$ cat config.mk
export PLATFORM = asap7
export DESIGN_NAME = capture_ctrl
export DESIGN_NICKNAME = d
export VERILOG_FILES = /design/src/rtl/capture_ctrl_pkg.sv /design/src/rtl/capture_ctrl_axis_out_reg.sv /design/src/rtl/capture_ctrl.sv
export SDC_FILE = /design/constraint.sdc
export NUM_CORES = 1
export LEC_CHECK = 0
export ABC_CLOCK_PERIOD_IN_PS = 1260
export BUFFER_PORTS_ARGS = -buffer_cell BUFx2_ASAP7_75t_R
export CORE_AREA = 1 1 19.4 19.6
export CORNER = WC
export CTS_BUF_LIST = BUFx8_ASAP7_75t_R
export DETAILED_ROUTE_END_ITERATION = 8
export DIE_AREA = 0 0 20.4 20.6
export PLACE_DENSITY = 0.58
export SYNTH_ARGS = -nofsm -noshare
export SYNTH_HDL_FRONTEND = slang
export SYNTH_SLANG_ARGS = --single-unit
$ cat constraint.sdc
# times in ps, capacitances in fF
create_clock -name clk -period 1260 [get_ports clk]
set_input_delay 63 -clock clk [delete_from_list [all_inputs] [get_ports clk]]
set_output_delay 63 -clock clk [all_outputs]
set_load 1 [all_outputs]
$ cat src/rtl/capture_ctrl_pkg.sv
// capture_ctrl_pkg: shared state encoding and default widths for the ADC capture controller
package capture_ctrl_pkg;
    localparam int DATA_W_DEF = 32;
    localparam int CNT_W_DEF  = 32;
    typedef enum logic [2:0] {IDLE, ARM, WAIT_TRIG, CAPTURE, FLUSH} state_t;
endpackage

$ cat src/rtl/capture_ctrl_axis_out_reg.sv
// axis_out_reg: single-entry AXI-Stream output register; free means a load this cycle is safe
module axis_out_reg #(
    parameter int DATA_W = 32
) (
    input  logic              clk,
    input  logic              resetn,
    input  logic              load,
    input  logic [DATA_W-1:0] load_data,
    input  logic              load_last,
    input  logic              tready,
    output logic              tvalid,
    output logic [DATA_W-1:0] tdata,
    output logic              tlast,
    output logic              free
);
    logic              valid_q, valid_d;
    logic [DATA_W-1:0] data_q, data_d;
    logic              last_q, last_d;

    always_comb begin
        free    = !valid_q || tready;
        valid_d = load ? 1'b1 : (valid_q && tready) ? 1'b0 : valid_q;
        data_d  = load ? load_data : data_q;
        last_d  = load ? load_last : last_q;
    end

    always_ff @(posedge clk or negedge resetn) begin
        if (!resetn) begin
            valid_q <= 1'b0;
            data_q  <= '0;
            last_q  <= 1'b0;
        end else begin
            valid_q <= valid_d;
            data_q  <= data_d;
            last_q  <= last_d;
        end
    end

    assign tvalid = valid_q;
    assign tdata  = data_q;
    assign tlast  = last_q;
endmodule

$ cat src/rtl/capture_ctrl.sv
// capture_ctrl: gates ADC words into AXI-Stream packets framed by sync, with length limit and overflow tracking
module capture_ctrl
    import capture_ctrl_pkg::*;
#(
    parameter int DATA_W = DATA_W_DEF,
    parameter int CNT_W  = CNT_W_DEF
) (
    input  logic              clk,
    input  logic              resetn,
    input  logic              enable,
    input  logic              sync,
    input  logic [DATA_W-1:0] adc_data,
    input  logic              adc_data_valid,
    input  logic [CNT_W-1:0]  max_packet_len,
    output logic [DATA_W-1:0] m_axis_tdata,
    output logic              m_axis_tvalid,
    input  logic              m_axis_tready,
    output logic              m_axis_tlast,
    output logic [CNT_W-1:0]  packet_count,
    output logic              overflow,
    input  logic              overflow_clear,
    output logic              busy
);
    state_t            state_q, state_d;
    logic              pend_valid_q, pend_valid_d;
    logic [DATA_W-1:0] pend_data_q, pend_data_d;
    logic [CNT_W-1:0]  max_len_q, max_len_d;
    logic [CNT_W-1:0]  word_cnt_q, word_cnt_d;
    logic [CNT_W-1:0]  packet_count_q, packet_count_d;
    logic              overflow_q, overflow_d;
    logic [CNT_W-1:0]  lim;
    logic              trig, cap, drop, take, flush_out, hit, load, free;

    always_comb begin
        // the limit is taken straight from the port on the trigger cycle, before it is registered
        lim        = (state_q == WAIT_TRIG) ? max_packet_len : max_len_q;
        trig       = state_q == WAIT_TRIG && enable && sync;
        cap        = adc_data_valid && sync && (trig || state_q == CAPTURE);
        drop       = cap && pend_valid_q && !free;
        take       = cap && !drop;
        flush_out  = state_q == FLUSH && pend_valid_q && free;
        load       = (take && pend_valid_q) || flush_out;
        word_cnt_d = take ? (trig ? CNT_W'(1) : word_cnt_q + CNT_W'(1)) :
                     (state_q == CAPTURE) ? word_cnt_q : '0;
        hit        = lim != '0 && word_cnt_d == lim;
        pend_valid_d   = take ? 1'b1 : flush_out ? 1'b0 : pend_valid_q;
        pend_data_d    = take ? adc_data : pend_data_q;
        max_len_d      = trig ? max_packet_len : max_len_q;
        packet_count_d = (m_axis_tvalid && m_axis_tready && m_axis_tlast) ?
                         packet_count_q + CNT_W'(1) : packet_count_q;
        overflow_d     = drop || (overflow_q && !overflow_clear);
        state_d = state_q;
        case (state_q)
            IDLE:      state_d = enable ? ARM : IDLE;
            ARM:       state_d = !enable ? IDLE : !sync ? WAIT_TRIG : ARM;
            WAIT_TRIG: state_d = !enable ? IDLE : sync ? (hit ? FLUSH : CAPTURE) : WAIT_TRIG;
            CAPTURE:   state_d = (!sync || !enable || hit) ? FLUSH : CAPTURE;
            FLUSH:     state_d = (pend_valid_q && !free) ? FLUSH : enable ? ARM : IDLE;
            default:   state_d = IDLE;
        endcase
    end

    always_ff @(posedge clk or negedge resetn) begin
        if (!resetn) begin
            state_q        <= IDLE;
            pend_valid_q   <= 1'b0;
            pend_data_q    <= '0;
            max_len_q      <= '0;
            word_cnt_q     <= '0;
            packet_count_q <= '0;
            overflow_q     <= 1'b0;
        end else begin
            state_q        <= state_d;
            pend_valid_q   <= pend_valid_d;
            pend_data_q    <= pend_data_d;
            max_len_q      <= max_len_d;
            word_cnt_q     <= word_cnt_d;
            packet_count_q <= packet_count_d;
            overflow_q     <= overflow_d;
        end
    end

    axis_out_reg #(.DATA_W(DATA_W)) u_out (
        .clk      (clk),
        .resetn   (resetn),
        .load     (load),
        .load_data(pend_data_q),
        .load_last(flush_out),
        .tready   (m_axis_tready),
        .tvalid   (m_axis_tvalid),
        .tdata    (m_axis_tdata),
        .tlast    (m_axis_tlast),
        .free     (free)
    );

    assign packet_count = packet_count_q;
    assign overflow     = overflow_q;
    assign busy         = state_q != IDLE;
endmodule

Word level (Yosys, flattened, before mapping)
Cells that the tools add are included.

Word-level logic and storage cells: 66. Input bits: 71. Register bits: 167.

$add $sub $neg: 2. Eq/ne operators: 5. Mux-type cells: 17. Reductions and logical operators: 32.

Operators with widths (count): two-way mux 32 bit (4); adder 32 x 1 -> 32 bit, second input constant (2); == test 32 bit (1); nonzero test 32 bit (1); logical AND 1 bit (15); two-way mux 3 bit (5); one-hot mux 3 bit (5 select lines) (1); == test 3 x 2 -> 1 bit, second input constant (2); logical NOT 1 bit (6); logical OR 1 bit (6); two-way mux 1 bit (5); two-way mux 2 bit (2); nonzero test 2 bit (2); == test 3 x 1 -> 1 bit, second input constant (1); == test 3 bit, second input constant (1); logical NOT 3 bit (1); nonzero test 3 bit (1).

Depth between registers and ports, before layout
Gate-level depths: netlist of the first run.

Word-level depth: 16. Depth in mapped cells: 14. Gate-level depth less buffers: 10.

Modules after synthesis
Synthesis of the first run repeated with hierarchy kept, for this count alone.

Cell total of the unflattened synthesis: 1045. Area, all modules: 144.429 µm².

Modules (own cells, without submodules): capture_ctrl (area an instance 122.982 µm², times used 1, seq. area each 50.418 µm², cells each 900); axis_out_reg (area an instance 21.447 µm², times used 1, seq. area each 12.889 µm², cells each 145).

Least setup slack after synthesis of the first run
Ideal clock, no wire load.

Kind: register to register. From: register u_out.valid_q, in the netlist u_out.tvalid. To: register packet_count_q[30], in the netlist packet_count[30]. Period minus slack after synthesis: 787.4 ps. Stages on the path, launching flop included: 10. Slack: 472.6 ps. Library setup time: 34.2 ps. Data arrival time: 753.2 ps. Cells stage by stage: DFFASRHQNx1 -> OR4x1 -> OR3x1 -> OR5x1 -> OR5x1 -> OR5x1 -> OR5x1 -> OR3x1 -> OR3x1 -> XNOR2x2.

Cells in the longest elaborated chain, start to end: 2.

Ends and longest elaborated chain: start, declared (RTL line capture_ctrl_axis_out_reg.sv:16) `logic valid_q, valid_d;`; start signal, assigned (RTL line capture_ctrl_axis_out_reg.sv:33) `valid_q <= valid_d;`; logical AND 1 bit (2 in a row) (RTL line capture_ctrl.sv:49) `packet_count_d = (m_axis_tvalid && m_axis_tready && m_axis_tlast) ?`; end signal, assigned (RTL line capture_ctrl.sv:78) `packet_count_q <= packet_count_d;`; end, declared (RTL line capture_ctrl.sv:29) `logic [CNT_W-1:0] packet_count_q, packet_count_d;`.

No other way between the ends. A chain may end at the register's enable or synchronous reset.

Worst setup path in the final report of the first run
From: register state_q[1]. To: register state_q[2].

Cells in the longest elaborated chain, start to end: 16. Elaborated cells between the ends (all ways): 26.

Ends and longest elaborated chain: start, declared (RTL line capture_ctrl.sv:24) `state_t state_q, state_d;`; start signal, assigned (RTL line capture_ctrl.sv:73) `state_q <= state_d;`; == test 3 x 2 -> 1 bit (RTL line capture_ctrl.sv:36, capture_ctrl.sv:37, capture_ctrl.sv:53); logical AND 1 bit (2 in a row) (RTL line capture_ctrl.sv:37) `trig = state_q == WAIT_TRIG && enable && sync;`; logical OR 1 bit (RTL line capture_ctrl.sv:38) `cap = adc_data_valid && sync && (trig || state_q == CAPTURE);`; logical AND 1 bit (RTL line capture_ctrl.sv:38); logical AND 1 bit (2 in a row) (RTL line capture_ctrl.sv:39) `drop = cap && pend_valid_q && !free;`; logical NOT 1 bit (RTL line capture_ctrl.sv:40) `take = cap && !drop;`; logical AND 1 bit (RTL line capture_ctrl.sv:40); two-way mux 32 bit (RTL line capture_ctrl.sv:43) `word_cnt_d = take ? (trig ? CNT_W'(1) : word_cnt_q + CNT_W'(1)) :`; == test 32 bit (RTL line capture_ctrl.sv:45) `hit = lim != '0 && word_cnt_d == lim;`; logical AND 1 bit (RTL line capture_ctrl.sv:45); two-way mux 3 bit (3 in a row) (RTL line capture_ctrl.sv:56) `WAIT_TRIG: state_d = !enable ? IDLE : sync ? (hit ? FLUSH : CAPTURE) : WAIT_TRIG;`; one-hot mux 3 bit (5 select lines) * (RTL line capture_ctrl.sv:53) `case (state_q)`; named net state_d[2] (RTL line capture_ctrl.sv:24).

The timed path passes the listed nets; every way through them passes the cells marked *.

==> results of run 1 <==
-- cell usage in the layout (no fill, tap or decap), types with 4 or more instances in the layout --
cell type / n
AND2x2: 19
AND3x1: 30
AND4x1: 18
AND5x1: 13
AO21x1: 101
AO221x1: 8
AO32x1: 4
AOI21x1: 8
BUFx2: 200
BUFx8: 18
DFFASRHQNx1: 167
INVx1: 110
NAND2x1: 63
NAND3x1: 4
NOR2x1: 105
NOR3x1: 6
OA211x2: 9
OA21x2: 71
OAI21x1: 20
OAI22x1: 4
OR2x2: 19
OR3x1: 49
OR4x1: 34
OR5x1: 21
TIEHIx1: 167
XNOR2x2: 40
XOR2x2: 9
-- timing repair --
item / CTS / global route
gates resized for setup: 0 / 0
endpoints found under the hold margin: 115 / 10
setup buffers: 0 / 0
hold buffers: 51 / 10
-- layout make-up --
type	instances	area (um2)
Fill cell	1794	169
Multi-Input combinational cell	663	67.6
Sequential cell	167	63.3
Timing Repair Buffer	207	15.4
Tie cell	167	7.30
Inverter	110	4.81
Tap cell	136	3.97
Clock buffer	17	2.97
Clock inverter	15	2.51
-- power by group through the flow --
stage | sequential (mW) | combinational [mW] | clock, mW
after floorplan | 0.202 | 0.140 | 0
after global placement | 0.205 | 0.178 | 0
after detailed placement | 0.206 | 0.179 | 0
after CTS | 0.203 | 0.182 | 0.0974
after global routing | 0.205 | 0.192 | 0.101
final | 0.202 | 0.182 | 0.0948
-- cells by family (layout without fill, tap and decap cells) --
family / Yosys count / after routing / synth area share [%]
simple gates: 381 / 381 / 25.5
buf+inv: 173 / 349 / 6.70
flops: 167 / 167 / 45.1
xor+xnor: 49 / 49 / 5.60
compound gates: 233 / 233 / 17.1
other cells: 1 / 167 / 0.0312
-- sequential cells by signal (all words and copies together), names as in the netlist --
signal        cells
u_out.tdata      32
overflow          1
u_out.tvalid      1
pend_data_q      32
max_len_q        32
state_q           3
pend_valid_q      1
u_out.tlast       1
packet_count     32
word_cnt_q       32
-- stage by stage --
stage / setup slack [ps] / utilization (%)
after floorplan: 473 / -
after global placement: 405 / 46.9
after detailed placement: 397 / 46.9
after CTS: 391 / 49.6
after global routing: 356 / 49.8
final: 389 / 49.8
-- worst max-delay path, delay by kind of cell (launching register included) --
family	cells	cell delay (ps)
compound gates	2	71
buf+inv	2	171
simple gates	6	427
flops	1	120
xor+xnor	1	43
-- path summary, 6_finish.rpt --
path	from	endpoint	slack (ps)	cells after the start
min in group asynchronous	resetn	max_len_q[21]	9	2
setup reg to reg	state_q[1]	state_q[2]	389	11
setup / recovery	state_q[1]	state_q[2]	389	11
hold reg to reg	pend_valid_q	u_out.tlast	96	1
max in group asynchronous	resetn	packet_count[25]	1036	3
hold / removal	max_packet_len[16]	max_len_q[16]	6	2
-- layer usage --
layer	routed length [um]	global-route usage [%]
M3	1460	17.0
M4	272	2.36
M6	0	0
M5	83	2.35
M7	0	0
M2	1270	22.4
==> reports/results.tsv, run 1 <==
metric	value	unit
status	completed	
total track usage	8.95	%
Slew Limit Headroom	20.9	%
Worst setup SP type	register	
hold slack	6.38	ps
max_cap viols	0	
Die H	20.6	um
drt first pass iters	4	
Netlist cell types	32	
DIE AREA	420	um2
TNS Setup	0	ps
Avg Inst Size Synth	0.140	um2
core area	337	um2
Hold Path Class	input port to register	
Worst EP required	1325	ps
first-pass GRT wire length	4820	um
clock slew seen by the registers of the worst setup and hold paths	31	ps
Max Fclk	1.15	GHz
largest net degree at the start of global routing	78	
Starting DRT DRC Count	228	
RSZ-0062 raised after global routing	no	
CTS tree	built	
Final GP Congestion	0.588	
Routed wire per std cell	2.08	um
vias in the first global route	9293	
Clk Latency, worst-skew pair	96	ps
Gate power share	38.0	%
Final Non-Filler Cells	1482	
cell with the most instances after synthesis	DFFASRHQNx1	
Clock Tree Buf Depth	2	
critical path's most frequent cell	AND5x1	
vias post-DR	10400	
Final period util	69.1	%
ANT cells	0	
Vias per Instance	7.00	
Slew @ Worst Pin	253	ps
PwrDens	2860	nW/um2
Post-Syn Area	140	um2
Yosys top cell by area	DFFASRHQNx1	
CP max-delay cell	AND3x1	
# rows	68	
fraction of final layout cells with drive strength greater than 1	30.5	%
cell count after synthesis	1004	
CP arrival	936	ps
Yosys top cell area share	45.1	%
Tmin final	871	ps
sequential share of power	42.2	%
final hold violations	0	
Warnings, synthesis	1	
DIE WIDTH	20.4	um
CP peak stage delay	152	ps
fin. max-slew vios	0	
GRT overflow	0	
Starting Density	41.6	%
fraction of registers with async set or reset after synthesis	100	%
Switching Share	34.2	%
clock group share of total power	19.8	%
area of placed instances	158	um2
CTS Buf Count	17	
root buf cell	BUFx8	
Ports	139	
synth cell count leaders	DFFASRHQNx1 (167), INVx1 (110), NOR2x1 (105)	
Static Leak	1500	nW
Seq/Total Area, Yosys	45.1	%
layout overhead on the synthesized area	19.6	%
Pwr Total	479	uW
drt drc	0	
Max IR drop VDD	0.000987	V
Main synth FF type	DFFASRHQNx1	
Sw Pwr	164	uW
largest cells by area after synthesis	DFFASRHQNx1 (45%), NOR2x1 (6.5%), AO21x1 (6.3%), OA21x2 (5.2%), XNOR2x2 (4.6%)	
Placed Instances	1389	
HPWL Detailed	2260	um
Antenna Nets Post-Route	0	
CTS Sinks	167	
Total Routed Length	3080	um
final instance area	168	um2
crit path cell chain	INVx1 > AND3x1 > BUFx2 > AND2x2 > AO21x1 > XOR2x2 > AND4x1 > AND5x1 > AND5x1 > AND5x1 > AO21x1	
P_int	314	uW
Final Setup Violations	0	
Max Clock Skew	8.02	ps
port bufs	138	
CP Capture Type	register	
Setup CP Type	register to register	
number of synthesized register bits	167	
CP Max Fanout	20	
fin nets	1404	
H-tree depth	4	
Power figures use the tool's default switching activity.
==> inputs of run 2 (changes only) <==
--- a/config.mk
+++ b/config.mk
@@ -5,7 +5,7 @@
 export SDC_FILE = /design/constraint.sdc
 export NUM_CORES = 1
 export LEC_CHECK = 0
-export ABC_CLOCK_PERIOD_IN_PS = 1260
+export ABC_CLOCK_PERIOD_IN_PS = 880
 export BUFFER_PORTS_ARGS = -buffer_cell BUFx2_ASAP7_75t_R
 export CORE_AREA = 1 1 19.4 19.6
 export CORNER = WC
==> constraint.sdc (replaced) <==
# times in ps, capacitances in fF
create_clock -name clk -period 880 [get_ports clk]
set_input_delay 44 -clock clk [delete_from_list [all_inputs] [get_ports clk]]
set_output_delay 44 -clock clk [all_outputs]
set_load 1 [all_outputs]
==> run 2 against run 1 <==
Effect of this change:
- sequential power is 44% higher
- register-to-register slack lost 330 ps
- sequential share of layout area decreased by 0.32 points
- via count grew 0.26%
- total power is 42% higher
- wire length shrank 0.16%
- worst setup slack got worse by 330 ps
- largest power group unchanged
==> reports/results.tsv, run 2 (same netlist as run 1, synthesis figures left out) <==
metric	value	unit	change
Max Fclk	1.21	GHz	+5.7%
# rows	68		unchanged
GRT overflow	0		unchanged
total track usage	8.90	%	-0.053 points
Setup Buffers After CTS	0		unchanged
crit path cell chain	OR4x1 > OR3x1 > OR5x1 > OR5x1 > OR5x1 > OR5x1 > OR3x1 > OR3x1 > XNOR2x2		
fraction of final layout cells with drive strength greater than 1	31.7	%	+1.2 points
PwrDens	4030	nW/um2	+41%
Total Routed Length	3080	um	-0.16%
status	completed		
drt drc	0		unchanged
Routed wire per std cell	2.04	um	-1.8%
port bufs	138		unchanged
FF-to-FF Start	u_out.tvalid		
CP arrival	887	ps	-49 ps
first-pass GRT wire length	4800	um	-0.37%
Tmin final	824	ps	-46.9 ps
commonest non-fill, non-tap cell in the layout	BUFx2		
Static Leak	1530	nW	+2.5%
TNS Setup	0	ps	unchanged
CP max-delay cell	DFFASRHQNx1		
Worst setup SP type	register		
CP Capture Type	register		
Setup CP Type	register to register		
CTS Buf Count	17		unchanged
register area	63.3	um2	unchanged
ANT cells	0		unchanged
Starting Density	41.6	%	unchanged
CTS Sinks	167		unchanged
Fillers	1859		+3.6%
CP Launch Point	u_out.tvalid		
Clock Tree Buf Depth	2		unchanged
vias post-DR	10400		+0.26%
drt first pass iters	4		unchanged
Max IR drop VDD	0.00107	V	+9.0%
Final period util	93.7	%	+25 points
cts hold-fix bufs	69		+35%
Slew @ Worst Pin	246	ps	-7.18 ps
Antenna Nets Post-Route	0		unchanged
layout overhead on the synthesized area	20.6	%	
HPWL Detailed	2250	um	-0.70%
Slew Limit Headroom	23.2	%	+2.2 points
CTS tree	built		
Clk Latency, worst-skew pair	96	ps	about the same
quantity of gates resized following cts	0		unchanged
DIE AREA	420	um2	unchanged
largest net degree at the start of global routing	66		-15%
wl on M2	1280	um	+1.3%
final hold violations	0		unchanged
Final Setup Violations	0		unchanged
Starting DRT DRC Count	215		-5.7%
Worst R2R Path Depth	9		-2
root buf cell	BUFx8		
CP peak stage delay	114	ps	-38 ps
DIE WIDTH	20.4	um	unchanged
Hold Path Class	input port to async pin		
CP Max Fanout	5		-75%
vias in the first global route	9278		-0.16%
M4 WL	271	um	-0.37%
Multi-input gate area	67.6	um2	unchanged
Die H	20.6	um	unchanged
clock slew seen by the registers of the worst setup and hold paths	27	ps	-4 ps
M3 routed WL	1440	um	-1.3%
Max Clock Skew	7.64	ps	-0.384 ps
core area	337	um2	unchanged
Worst EP required	943	ps	-382 ps
fin. max-slew vios	0		unchanged
Final GP Congestion	0.608		+3.4%
critical path's most frequent cell	OR5x1		
Pwr Total	682	uW	+42%
RSZ-0062 raised after global routing	no		
Vias per Instance	6.91		-1.3%
Ports	139		unchanged
H-tree depth	4		unchanged
most frequent cells in the layout	BUFx2 (224), DFFASRHQNx1 (167), TIEHIx1 (167)		
fin nets	1429		+1.8%
max_cap viols	0		unchanged
[run 2: changes by cell type in the layout (fill, tap and decap cells not counted), moves of 2 or more]
| cell | change |
|---|---|
| BUFx2 | +24 |
| BUFx3 | -2 |
| BUFx8 | +2 |
| BUFx6f | +3 |
| INVx8 | -2 |
| CKINVDCx6p67 | -2 |
[run 2: routing by layer]
layer / global-route usage [%] / vias up / share of wire (%)
M2: 22.5 / 5754 / 42
M5: 2.41 / 3 / 2.6
M7: 0 / - / 0
M3: 16.6 / 586 / 47
M1: - / 3966 / -
M6: 0 / 2 / 0
M4: 2.31 / 90 / 8.8
[run 2: stage by stage]
| step | area, um2 | utilization (%) | hold WS [ps] | instances | setup slack [ps] |
|---|---|---|---|---|---|
| 2_1_floorplan | 148 | - | 15.8 | 1170 | 92.6 |
| 3_3_place_gp | 159 | 47.1 | 75.7 | 1400 | 73.7 |
| 3_5_place_dp | 159 | 47.1 | 75.8 | 1400 | 61.4 |
| 4_1_cts | 169 | 50.1 | 0.0333 | 1500 | 54.9 |
| 5_1_grt | 169 | 50.2 | 0.279 | 1506 | 34.8 |
| 6_report | 169 | 50.2 | 4.19 | 1506 | 55.8 |
[run 2: where the power goes]
part / internal [mW] / switching, mW
logic: 0.147 / 0.112
clock network: 0.0633 / 0.0690
registers: 0.243 / 0.0464
total: 0.453 / 0.227
[run 2: layout make-up]
type	instances	area share (%)
Inverter	110	2.84
Clock buffer	19	1.96
Sequential cell	167	37.4
Timing Repair Buffer	232	10.3
Tap cell	136	2.34
Tie cell	167	4.32
Clock inverter	12	0.922
Multi-Input combinational cell	663	39.9
[run 2: path summary, 6_finish.rpt]
path	to	slack [ps]
setup / recovery	packet_count[30]	56
hold / removal	word_cnt_q[22]	4
setup reg to reg	packet_count[30]	56
hold reg to reg	u_out.tlast	96
max in group asynchronous	u_out.tdata[8]	713
min in group clk	pend_data_q[10]	5
[run 2: worst max-delay path: cells and delay by family, from the launching register on]
family	cells	cell delay, ps
XOR/XNOR	1	46
flip-flops	1	114
AND/OR/NAND/NOR	8	631
==> inputs of run 3 (changes only) <==
--- a/config.mk
+++ b/config.mk
@@ -6,7 +6,7 @@
 export NUM_CORES = 1
 export LEC_CHECK = 0
 export ABC_CLOCK_PERIOD_IN_PS = 880
-export BUFFER_PORTS_ARGS = -buffer_cell BUFx2_ASAP7_75t_R
+export BUFFER_PORTS_ARGS = -buffer_cell BUFx3_ASAP7_75t_R
 export CORE_AREA = 1 1 19.4 19.6
 export CORNER = WC
 export CTS_BUF_LIST = BUFx8_ASAP7_75t_R
==> run 3 against run 2 <==
Effect of this change:
- cell count rose by 1.4%
- die area did not move
- via count rose by 1.8%
- design area rose by 2.0%
- critical path depth did not move
- critical path type unchanged
==> reports/results.tsv, run 3 (same netlist as run 1, synthesis figures left out) <==
metric	value	unit	change
Antenna Nets Post-Route	0		unchanged
DIE AREA	420	um2	unchanged
Max Clock Skew	7.59	ps	-0.0532 ps
Fillers	1852		-0.38%
Tmin final	822	ps	-2.53 ps
reg-to-reg slack, setup	58	ps	+3 ps
status	completed		
H-tree depth	4		unchanged
CP arrival	885	ps	-2 ps
Starting Density	41.6	%	unchanged
Max Fclk	1.22	GHz	+0.31%
vias in the first global route	9234		-0.47%
drt drc	0		unchanged
Vias per Instance	6.93		+0.39%
fin nets	1449		+1.4%
core area	337	um2	unchanged
port bufs	138		unchanged
PwrDens	4010	nW/um2	-0.52%
ANT cells	0		unchanged
hold path start	max_packet_len[24]		
Slew Limit Headroom	25.4	%	+2.2 points
Slew @ Worst Pin	239	ps	-7.07 ps
total track usage	8.92	%	+0.019 points
final hold violations	0		unchanged
Final Setup Violations	0		unchanged
hold slack	4.47	ps	+0.280 ps
vias post-DR	10600		+1.8%
crit path cell chain	OR4x1 > OR3x1 > OR5x1 > OR5x1 > OR5x1 > OR5x1 > OR3x1 > OR3x1 > XNOR2x2		
fraction of final layout cells with drive strength greater than 1	32.6	%	+0.96 points
clock slew seen by the registers of the worst setup and hold paths	29	ps	+2 ps
CP max-delay cell	DFFASRHQNx1		
Final GP Congestion	0.587		-3.4%
Static Leak	1610	nW	+4.9%
drt first pass iters	4		unchanged
Clk Latency, worst-skew pair	96	ps	about the same
Starting DRT DRC Count	271		+26%
HPWL Detailed	2260	um	+0.62%
max_cap viols	0		unchanged
first-pass GRT wire length	4820	um	+0.35%
DIE WIDTH	20.4	um	unchanged
critical path's most frequent cell	OR5x1		
RSZ-0062 raised after global routing	no		
TNS Setup	0	ps	unchanged
Clock Tree Buf Depth	2		unchanged
final core utilization	51.2	%	+1.0 points
Worst setup SP type	register		
GRT overflow	0		unchanged
CP Max Fanout	5		unchanged
CTS Sinks	167		unchanged
Hold Path Class	input port to register		
CP peak stage delay	111	ps	-3 ps
CP Capture Type	register		
Worst EP required	943	ps	about the same
crit-path leading delay family	simple AND/OR/NAND/NOR gates		
layout overhead on the synthesized area	23.0	%	
largest net degree at the start of global routing	66		unchanged
FF-to-FF Start	u_out.tvalid		
CP Launch Point	u_out.tvalid		
Die H	20.6	um	unchanged
most frequent cells in the layout	DFFASRHQNx1 (167), TIEHIx1 (167), BUFx3 (139)		
CTS tree	built		
root buf cell	BUFx8		
Max IR drop VDD	0.00118	V	+9.8%
Final period util	93.4	%	-0.29 points
Routed wire per std cell	2.04	um	about the same
# rows	68		unchanged
Total Routed Length	3120	um	+1.5%
WP buf/inv	0		unchanged
fin. max-slew vios	0		unchanged
CTS Buf Count	17		unchanged
Ports	139		unchanged
Setup CP Type	register to register		
==> run 3: cell types whose count changed in the layout (fill, tap and decap cells not counted), sizes merged <==
cell	change
BUF	+18
CKINVDC	+1
INV	+2
==> run 3: worst reg2reg max path, stage delays in order (launching register included) <==
cell and delay, ps:
DFFASRHQNx1 111, OR4x1 76, OR3x1 68, OR5x1 92, OR5x1 89, OR5x1 93, OR5x1 97, OR3x1 64
OR3x1 55, XNOR2x2 46
==> run 3: final cells by class <==
class / instances / area [um2] / share of cell area [%]
Clock buffer: 17 / 2.97 / 1.72
Clock inverter: 15 / 2.10 / 1.22
Inverter: 110 / 4.81 / 2.79
Multi-Input combinational cell: 663 / 67.6 / 39.2
Sequential cell: 167 / 63.3 / 36.7
Tap cell: 136 / 3.97 / 2.30
Tie cell: 167 / 7.30 / 4.23
Timing Repair Buffer: 252 / 20.6 / 11.9
==> run 3: worst paths after layout <==
path	to	cells past startpoint
worst max-delay path	packet_count[30]	9
worst min-delay path	max_len_q[24]	3
worst max register to register	packet_count[30]	9
worst min register to register	u_out.tlast	1
max in group asynchronous	packet_count[25]	4
min in group asynchronous	max_len_q[21]	3
==> run 3: power by group <==
group | switching (mW) | internal [mW] | total (mW)
combinational | 0.113 | 0.157 | 0.271
sequential | 0.0468 | 0.243 | 0.290
clock | 0.0718 | 0.0592 | 0.131
total | 0.232 | 0.459 | 0.692
==> run 3: metal layers <==
metal / global-route usage [%] / wire, um / part of all wire, %
M2: 22.5 / 1290 / 41
M3: 17.0 / 1490 / 48
M4: 2.17 / 269 / 8.6
M5: 2.16 / 71 / 2.3
M6: 0 / 0 / 0
M7: 0 / 0 / 0
==> run 3: through the flow <==
stage                     instance area, um2  cells  setup WS (ps)  total power [mW]
after floorplan                          148   1170           92.6             0.488
after global placement                   161   1399           72.5             0.557
after CTS                                172   1517           56.2             0.696
after global routing                     173   1527           40.0             0.718
final                                    173   1527           58.4             0.692
after detailed placement                 161   1399           65.7             0.559
==> run 3: what timing repair did <==
item                      in CTS  in global routing
hold endpoints to repair     148                 10
hold buffers                  86                 10
resized for setup              0                  0
setup buffers                  0                  0
